**src/rtl/ctrl_pipeline.sv**
```systemverilog
// RV32I control decode plus EX/MEM/WB control-signal delay stages with redirect flush.
// Optional load-use interlock is enabled by defining CTRL_PIPELINE_HAZARD_EN.
module ctrl_pipeline #(
    parameter int unsigned MEM_DEPTH   = 2,
    parameter int unsigned WB_DEPTH    = 3,
    parameter int unsigned FLUSH_SLOTS = 1
) (
    input  logic        clk,
    input  logic        rst_n,
    input  logic [31:0] instr,
    input  logic        instr_valid,
    output logic        instr_ready,
    input  logic        stall,
    input  logic        br_taken,
    output logic [4:0]  imm_sel,
    output logic        mux_a,
    output logic        mux_b,
    output logic        alu_unsigned,
    output logic        br_unsigned,
    output logic        pc_sel,
    output logic        mem_we,
    output logic        load_en,
    output logic [1:0]  wb_sel,
    output logic        reg_we,
    output logic        illegal,
    output logic        hazard_stall
);

    typedef enum logic [2:0] {
        FMT_NONE, FMT_R, FMT_I, FMT_S, FMT_U, FMT_SB, FMT_UJ
    } fmt_e;

    typedef struct packed {
        logic [4:0] imm_sel;
        logic       mux_a;
        logic       mux_b;
        logic       alu_unsigned;
        logic       br_unsigned;
        logic       is_branch;
        logic       is_jump;
        logic       mem_we;
        logic       load_en;
        logic [1:0] wb_sel;
        logic       reg_we;
        logic       illegal;
        logic [4:0] rd;
    } ctrl_t;

    fmt_e       fmt;
    ctrl_t      dec;
    ctrl_t      ex;
    ctrl_t      ex_next;
    logic [3:0] mem_pipe [2:MEM_DEPTH];
    logic       wb_pipe  [2:WB_DEPTH];
    logic [1:0] flush_cnt;
    logic       pc_sel_q;
    logic       redirect;
    logic       accept;
    logic       unused_bits;

    always_comb begin
        dec = '0;
        fmt = FMT_NONE;
        case (instr[6:0])
            7'b0000011: begin fmt = FMT_I; dec.load_en = 1'b1; dec.wb_sel = 2'b01; end
            7'b0010011: begin
                fmt = FMT_I;
                dec.alu_unsigned = (instr[14:12] == 3'b011) || (instr[14:12] == 3'b101 && !instr[30]);
            end
            7'b1100111: begin fmt = FMT_I; dec.is_jump = 1'b1; dec.wb_sel = 2'b10; end
            7'b0100011: begin fmt = FMT_S; dec.mem_we = 1'b1; end
            7'b0110111: begin fmt = FMT_U; dec.wb_sel = 2'b11; end
            7'b0010111: begin fmt = FMT_U; dec.mux_a = 1'b1; end
            7'b1100011: begin
                fmt = FMT_SB;
                dec.mux_a       = 1'b1;
                dec.is_branch   = 1'b1;
                dec.br_unsigned = instr[13];
            end
            7'b1101111: begin fmt = FMT_UJ; dec.mux_a = 1'b1; dec.is_jump = 1'b1; dec.wb_sel = 2'b10; end
            7'b0110011: begin
                fmt = FMT_R;
                dec.alu_unsigned = (instr[14:12] == 3'b011) || (instr[14:12] == 3'b101 && !instr[30]);
            end
            default: dec.illegal = 1'b1;
        endcase
        case (fmt)
            FMT_I:   dec.imm_sel = 5'b00001;
            FMT_S:   dec.imm_sel = 5'b00010;
            FMT_U:   dec.imm_sel = 5'b00100;
            FMT_SB:  dec.imm_sel = 5'b01000;
            FMT_UJ:  dec.imm_sel = 5'b10000;
            default: dec.imm_sel = 5'b00000;
        endcase
        if (fmt != FMT_NONE) begin
            dec.mux_b  = (fmt != FMT_R);
            dec.reg_we = (fmt != FMT_S) && (fmt != FMT_SB);
            dec.rd     = instr[11:7];
        end
    end

`ifdef CTRL_PIPELINE_HAZARD_EN
    logic rs1_use;
    logic rs2_use;
    logic hz;
    always_comb begin
        rs1_use = (fmt == FMT_R) || (fmt == FMT_I) || (fmt == FMT_S) || (fmt == FMT_SB);
        rs2_use = (fmt == FMT_R) || (fmt == FMT_S) || (fmt == FMT_SB);
        hz = instr_valid && ex.load_en && (ex.rd != 5'd0) && (flush_cnt == 2'd0) &&
             ((rs1_use && instr[19:15] == ex.rd) || (rs2_use && instr[24:20] == ex.rd));
    end
    assign hazard_stall = hz & ~stall;
`else
    assign hazard_stall = 1'b0;
`endif

    assign instr_ready = rst_n & ~stall & ~hazard_stall;
    assign accept      = instr_valid & instr_ready;
    assign redirect    = (ex.is_branch & br_taken) | ex.is_jump;
    assign unused_bits = ^{instr[31], instr[29:15], ex.rd};

    // Instructions arriving while the flush counter runs are consumed but enter as bubbles.
    always_comb begin
        ex_next = '0;
        if (accept && flush_cnt == 2'd0)
            ex_next = dec;
    end

    always_ff @(posedge clk or negedge rst_n) begin
        if (!rst_n) begin
            ex        <= '0;
            flush_cnt <= '0;
            pc_sel_q  <= 1'b0;
            for (int unsigned i = 2; i <= MEM_DEPTH; i++) mem_pipe[i] <= '0;
            for (int unsigned i = 2; i <= WB_DEPTH; i++)  wb_pipe[i]  <= 1'b0;
        end else if (!stall) begin
            ex          <= ex_next;
            pc_sel_q    <= redirect;
            mem_pipe[2] <= {ex.mem_we, ex.load_en, ex.wb_sel};
            for (int unsigned i = 3; i <= MEM_DEPTH; i++) mem_pipe[i] <= mem_pipe[i-1];
            wb_pipe[2]  <= ex.reg_we;
            for (int unsigned i = 3; i <= WB_DEPTH; i++)  wb_pipe[i]  <= wb_pipe[i-1];
            if (redirect)
                flush_cnt <= 2'(FLUSH_SLOTS);
            else if (flush_cnt != 2'd0)
                flush_cnt <= flush_cnt - 2'd1;
        end
    end

    assign imm_sel      = ex.imm_sel;
    assign mux_a        = ex.mux_a;
    assign mux_b        = ex.mux_b;
    assign alu_unsigned = ex.alu_unsigned;
    assign br_unsigned  = ex.br_unsigned;
    assign illegal      = ex.illegal;
    assign pc_sel       = pc_sel_q;
    assign mem_we       = mem_pipe[MEM_DEPTH][3];
    assign load_en      = mem_pipe[MEM_DEPTH][2];
    assign wb_sel       = mem_pipe[MEM_DEPTH][1:0];
    assign reg_we       = wb_pipe[WB_DEPTH];

endmodule

```
**config.mk**
```make
export PLATFORM = ihp-sg13g2
export DESIGN_NAME = ctrl_pipeline
export DESIGN_NICKNAME = d
export VERILOG_FILES = /design/src/rtl/ctrl_pipeline.sv
export SDC_FILE = /design/constraint.sdc
export NUM_CORES = 1
export LEC_CHECK = 0
export ABC_AREA = 1
export BUFFER_PORTS_ARGS = -buffer_cell sg13g2_buf_2
export CAP_MARGIN = 10
export CORE_MARGIN = 22
export CORE_UTILIZATION = 48
export DETAILED_ROUTE_END_ITERATION = 12
export GPL_ROUTABILITY_DRIVEN = 0
export MAX_ROUTING_LAYER = Metal4
export PLACE_DENSITY_LB_ADDON = 0.3
export SLEW_MARGIN = 20
export SYNTH_ARGS = -nofsm -noshare
export SYNTH_HDL_FRONTEND = slang
export SYNTH_SLANG_ARGS = --single-unit
```
**constraint.sdc**
```tcl
create_clock -name clk -period 1.1 [get_ports clk]
set_input_delay 0.165 -clock clk [delete_from_list [all_inputs] [get_ports clk]]
set_output_delay 0.165 -clock clk [all_outputs]
set_load 0.02 [all_outputs]
```
-- Yosys cells after proc, flatten, opt, wreduce, memory -nomap -nowiden
Index checks and enable logic that the tools add are counted.
W data, S select, Z words.
- reduce and logical (&&, ||, !) cells: 16
- multiplexer cells: 16
- bitwise logic cells: 5
- equality and inequality tests: 19
- add/sub/neg operators: 1
- operators with widths (kind ; number):
    $pmux W5 S5 ; 1
    $mux W22 ; 1
    $eq A7 B6 Y1 const B ; 3
    $eq A7 B7 Y1 const B ; 3
    $pmux W3 S6 ; 1
    $eq A7 B5 Y1 const B ; 2
    $eq A3 B3 Y1 const B ; 4
    $eq A3 B2 Y1 const B ; 3
    $reduce_or A9 Y1 ; 1
    $mux W1 ; 8
    $eq A7 B2 Y1 const B ; 1
    $mux W2 ; 3
    $pmux W2 S3 ; 1
    $reduce_or A2 Y1 ; 3
    $reduce_or A3 Y1 ; 2
    $mux W5 ; 1
    $reduce_bool A2 Y1 ; 2
    $and A1 B1 Y1 ; 3
    $logic_and A1 B1 Y1 ; 3
    $ne A3 B1 Y1 const B ; 1
    $ne A3 B2 Y1 const B ; 1
    $ne A3 B3 Y1 const B ; 1
    $reduce_bool A3 Y1 ; 1
    $logic_not A2 Y1 ; 1
    other kinds (6) ; 6
- output and inout bits: 18
- logic and storage cells: 74
- register bits after elaboration: 26

-- Logic depth before layout (Yosys ltp)
- depth after elaboration: 7
- mapped depth: 8
- gate-level depth less buffers: 8

-- Worst setup path before layout
OpenSTA, ideal clock, no wires.
- path kind: in2reg
- start: in stall
- end: reg ex[9] (netlist name)
- path buffers: 1
- cell stages on the path: 6
- arrival time: 712 ps
- library setup time: 127 ps
- setup slack: 261 ps
- path through: buf_8 > nor2_2 > nand3_1 > nor2_2 > nand3_1 > o21ai_1
- cells in the longest elaborated chain, start to end: 5
- ends and longest elaborated chain (item ; RTL line ; text):
    from (decl) ; 13 ; input logic stall,
    $not A1 Y1 (no source line) ; - ;
    $and A1 B1 Y1 ; 117 ; assign instr_ready = rst_n & ~stall & ~hazard_stall;
    $and A1 B1 Y1 ; 118 ; assign accept = instr_valid & instr_ready;
    $logic_and A1 B1 Y1 ; 125 ; if (accept && flush_cnt == 2'd0)
    $mux W22 ; 125 ;
    to (signal assigned) ; 137 ; ex <= ex_next;
    to (decl) ; 51 ; ctrl_t ex;
Several ways; a longest one is shown, not always the timed one.
A chain may end at the register's enable or synchronous reset.

-- Final worst setup path
- start: reg flush_cnt[0]
- end: reg ex[9] (netlist name)
- cells in the longest elaborated chain, start to end: 3
- ends and longest elaborated chain (item ; RTL line ; text):
    from (decl) ; 55 ; logic [1:0] flush_cnt;
    from (signal assigned) ; 144 ; flush_cnt <= 2'(FLUSH_SLOTS);
    from (signal assigned) ; 146 ; flush_cnt <= flush_cnt - 2'd1;
    $logic_not A2 Y1 ; 125 ;
    $logic_and A1 B1 Y1 ; 125 ;
    $mux W22 ; 125 ;
No other way between the ends.

==> reports/qor.yml <==
run_status:
  run_status: "finished clean"
yosys:
  synth_seq_cells: 24
  synth_warnings: 1
  ys_top_cells_by_area: "dfrbpq_1 54%, nand2_1 10%, nand3_1 6.3%, inv_1 4.8%, nor2_1 4.7%"
  synth_nets: 182
  synth_cell_type_count: 19
  syn_inst: 145
  synth_area_um2: 2160
  yosysSeqAreaShare_pct: 54.5
  synth_top_area_cell: "dfrbpq_1"
  syn_avg_cell_area_um2: 14.9
  synth_top_area_share_pct: 54.5
cts:
  cts_root_buffer: "buf_2"
  clk_pin_slew_worst_paths_ns: 0.07
  cts.htree.levels: 2
  post_cts_resized: 0
  ctsHoldBuffers: 0
  clock_path_buffers: 2
  clock_latency_ns: 0.21
  cts_buffers: 5
  cts.sink_count: 24
  cts_tree: "done"
  postCtsSetupBuffers: 0
critical_path:
  cp_slowest_cell: "dfrbpq_1"
  required_ns: 1.18
  cp-start-kind: "flop"
  setup.worst_path.class: "reg2reg"
  crit_family: "simple AND/OR/NAND/NOR gates"
  path_cells: "nor2_2, nand3_1, nor2_2, nand3_1, o21ai_1"
  endpoint_kind: "flop"
  arrival_ns: 1.01
  cp_max_fo: 4
  crit_path_max_incr_delay_ns: 0.21
  cp_num_buf_inv: 0
detailed_routing:
  wire_per_inst_um: 21.9
  totalWireLength_um: 4010
  wl_metal2_um: 2280
  dr_total_vias: 979
  wl_metal3_um: 1720
  drc: 0
  drtAntennaViolNets: 0
  drt_iter0_markers: 41
  dr.pass1.iters: 4
  wl_metal4_um: 10
  vias_per_cell: 5.35
final_layout:
  drive_gt1_share_pct: 23.0
  antenna_cells: 0
  fill_cells: 241
  syn_to_final_growth_pct: 15.3
  layout_common_cells: "39 x buf_2, 31 x nand2_1, 24 x dfrbpq_1"
  layout_commonest_cell: "buf_2"
  finalNonFillerCells: 183
  final_nets: 222
global_routing:
  grt_pass1_wl_um: 6450
  grt_usage_pct: 6.74
  antenna_found_initial: 0
  grt_pass1_vias: 1063
  grt_max_degree: 9
  grt.overflow.total: 0
pwr:
  vdd_drop_max_mv: 4.04
  p_leak_uw: 0.122
  p_per_area_nw_per_um2: 627
die:
  tapCellCount: 0
  die_area_um2: 12300
  fp.dieW_um: 111
  die_h_um: 111
  core_um2: 4290
  initial_core_util_pct: 50.3
  rows: 17
  top_level_ports: 55
sta:
  report.final.slew_viol_count: 0
  post-route-period-util_pct: 84.4
  fmax_mhz: 1080
  fin_tns_setup_ns: 0
  drv_fanout: 0
  hold_viol: 0
  setup_violations: 0
  rsz0062_at_grt: "false"
  max-slew-margin-rel_pct: 91.6
  worst_hold_slack_ns: 0.137
  fin_skew_ns: 0.00714
  tightestPinTransition_ns: 0.211
  fin_crit_ns: 0.929
flow_run:
  max-cap-violations: 0
place:
  placed_cells: 178
  hpwl_um: 3300
  io_buffer_count: 32
min_path:
  hp-class: "in2reg"
## logic make-up (layout without fill, tap and decap cells)
family                 count (synthesis)  after routing  synth area share (%)
AOI/OAI and AO/OA                     16             16                  7.06
buffers and inverters                 28             66                  8.58
other                                  1              1                 0.336
and+or+nand+nor                       74             74                  27.8
muxes                                  2              2                  1.68
DFF                                   24             24                  54.5
## worst min-delay path: cells and delay by family
kind | cells | cell delay [ns]
compound gates | 1 | 0.05
buf+inv | 2 | 0.10
## synthesized netlist by cell type
master	instances
buf_8	1
buf_1	8
nor2b_1	3
nand3_1	15
nand2b_1	2
a21o_1	2
nand2_1	31
nor2_1	14
dfrbpq_1	24
nand2_2	1
inv_1	19
nor2_2	2
o21ai_1	10
a21oi_1	4
mux2_1	2
nand3b_1	1
nor3_1	4
nand4_1	1
tielo	1
## per-stage QoR
stage          total power (uW)  worst slack [ns]  cell area, um^2  util (%)
4_1_cts                    1570             0.149             2490      58.0
3_5_place_dp               1320             0.118             2440      57.0
2_1_floorplan              1260             0.261             2160         -
3_3_place_gp               1310             0.152             2440      57.0
5_1_grt                    1610            0.0859             2490      58.0
6_report                   1560             0.171             2490      58.0
## registers in the layout, summed over array words and instances (netlist names)
register / flops
ex: 7
pc_sel: 1
reg_we: 1
illegal: 1
alu_unsigned: 1
mem_pipe: 4
mux_b: 1
br_unsigned: 1
imm_sel: 3
flush_cnt: 2
mux_a: 1
wb_pipe: 1
## report_power, final
group	switching, uW	internal [uW]	total (uW)
combinational	65.3	40.8	106
clock	177	91.1	268
sequential	3.18	1180	1190
## final timing paths
check / start / cells past startpoint / slack [ns] / to
setup / recovery: flush_cnt[0] / 5 / 0.17 / ex[9]
hold / removal: instr[13] / 3 / 0.14 / br_unsigned
setup reg to reg: flush_cnt[0] / 5 / 0.17 / ex[9]
hold reg to reg: reg_we / 2 / 0.30 / reg_we
max in group asynchronous: rst_n / 4 / 0.41 / mux_b
min in group asynchronous: rst_n / 2 / 0.29 / ex[12]
## routing by layer
| metal | vias up | global-route usage (%) | part of all wire, % |
|---|---|---|---|
| Metal5 | - | - | 0 |
| Metal4 | 0 | 0 | 0.25 |
| Metal3 | 5 | 7.52 | 43 |
| Metal2 | 424 | 12.4 | 57 |
| Metal1 | 550 | - | - |
## area by class of cell
type	count	area, um^2	share of cell area (%)
clock buffer	5	45.4	1.82
sequential	24	1180	47.3
inverter	19	103	4.16
tie	1	7.26	0.292
multi-input combinational	92	789	31.7
timing repair buffer	42	367	14.7
Power figures use the tool's default switching activity.
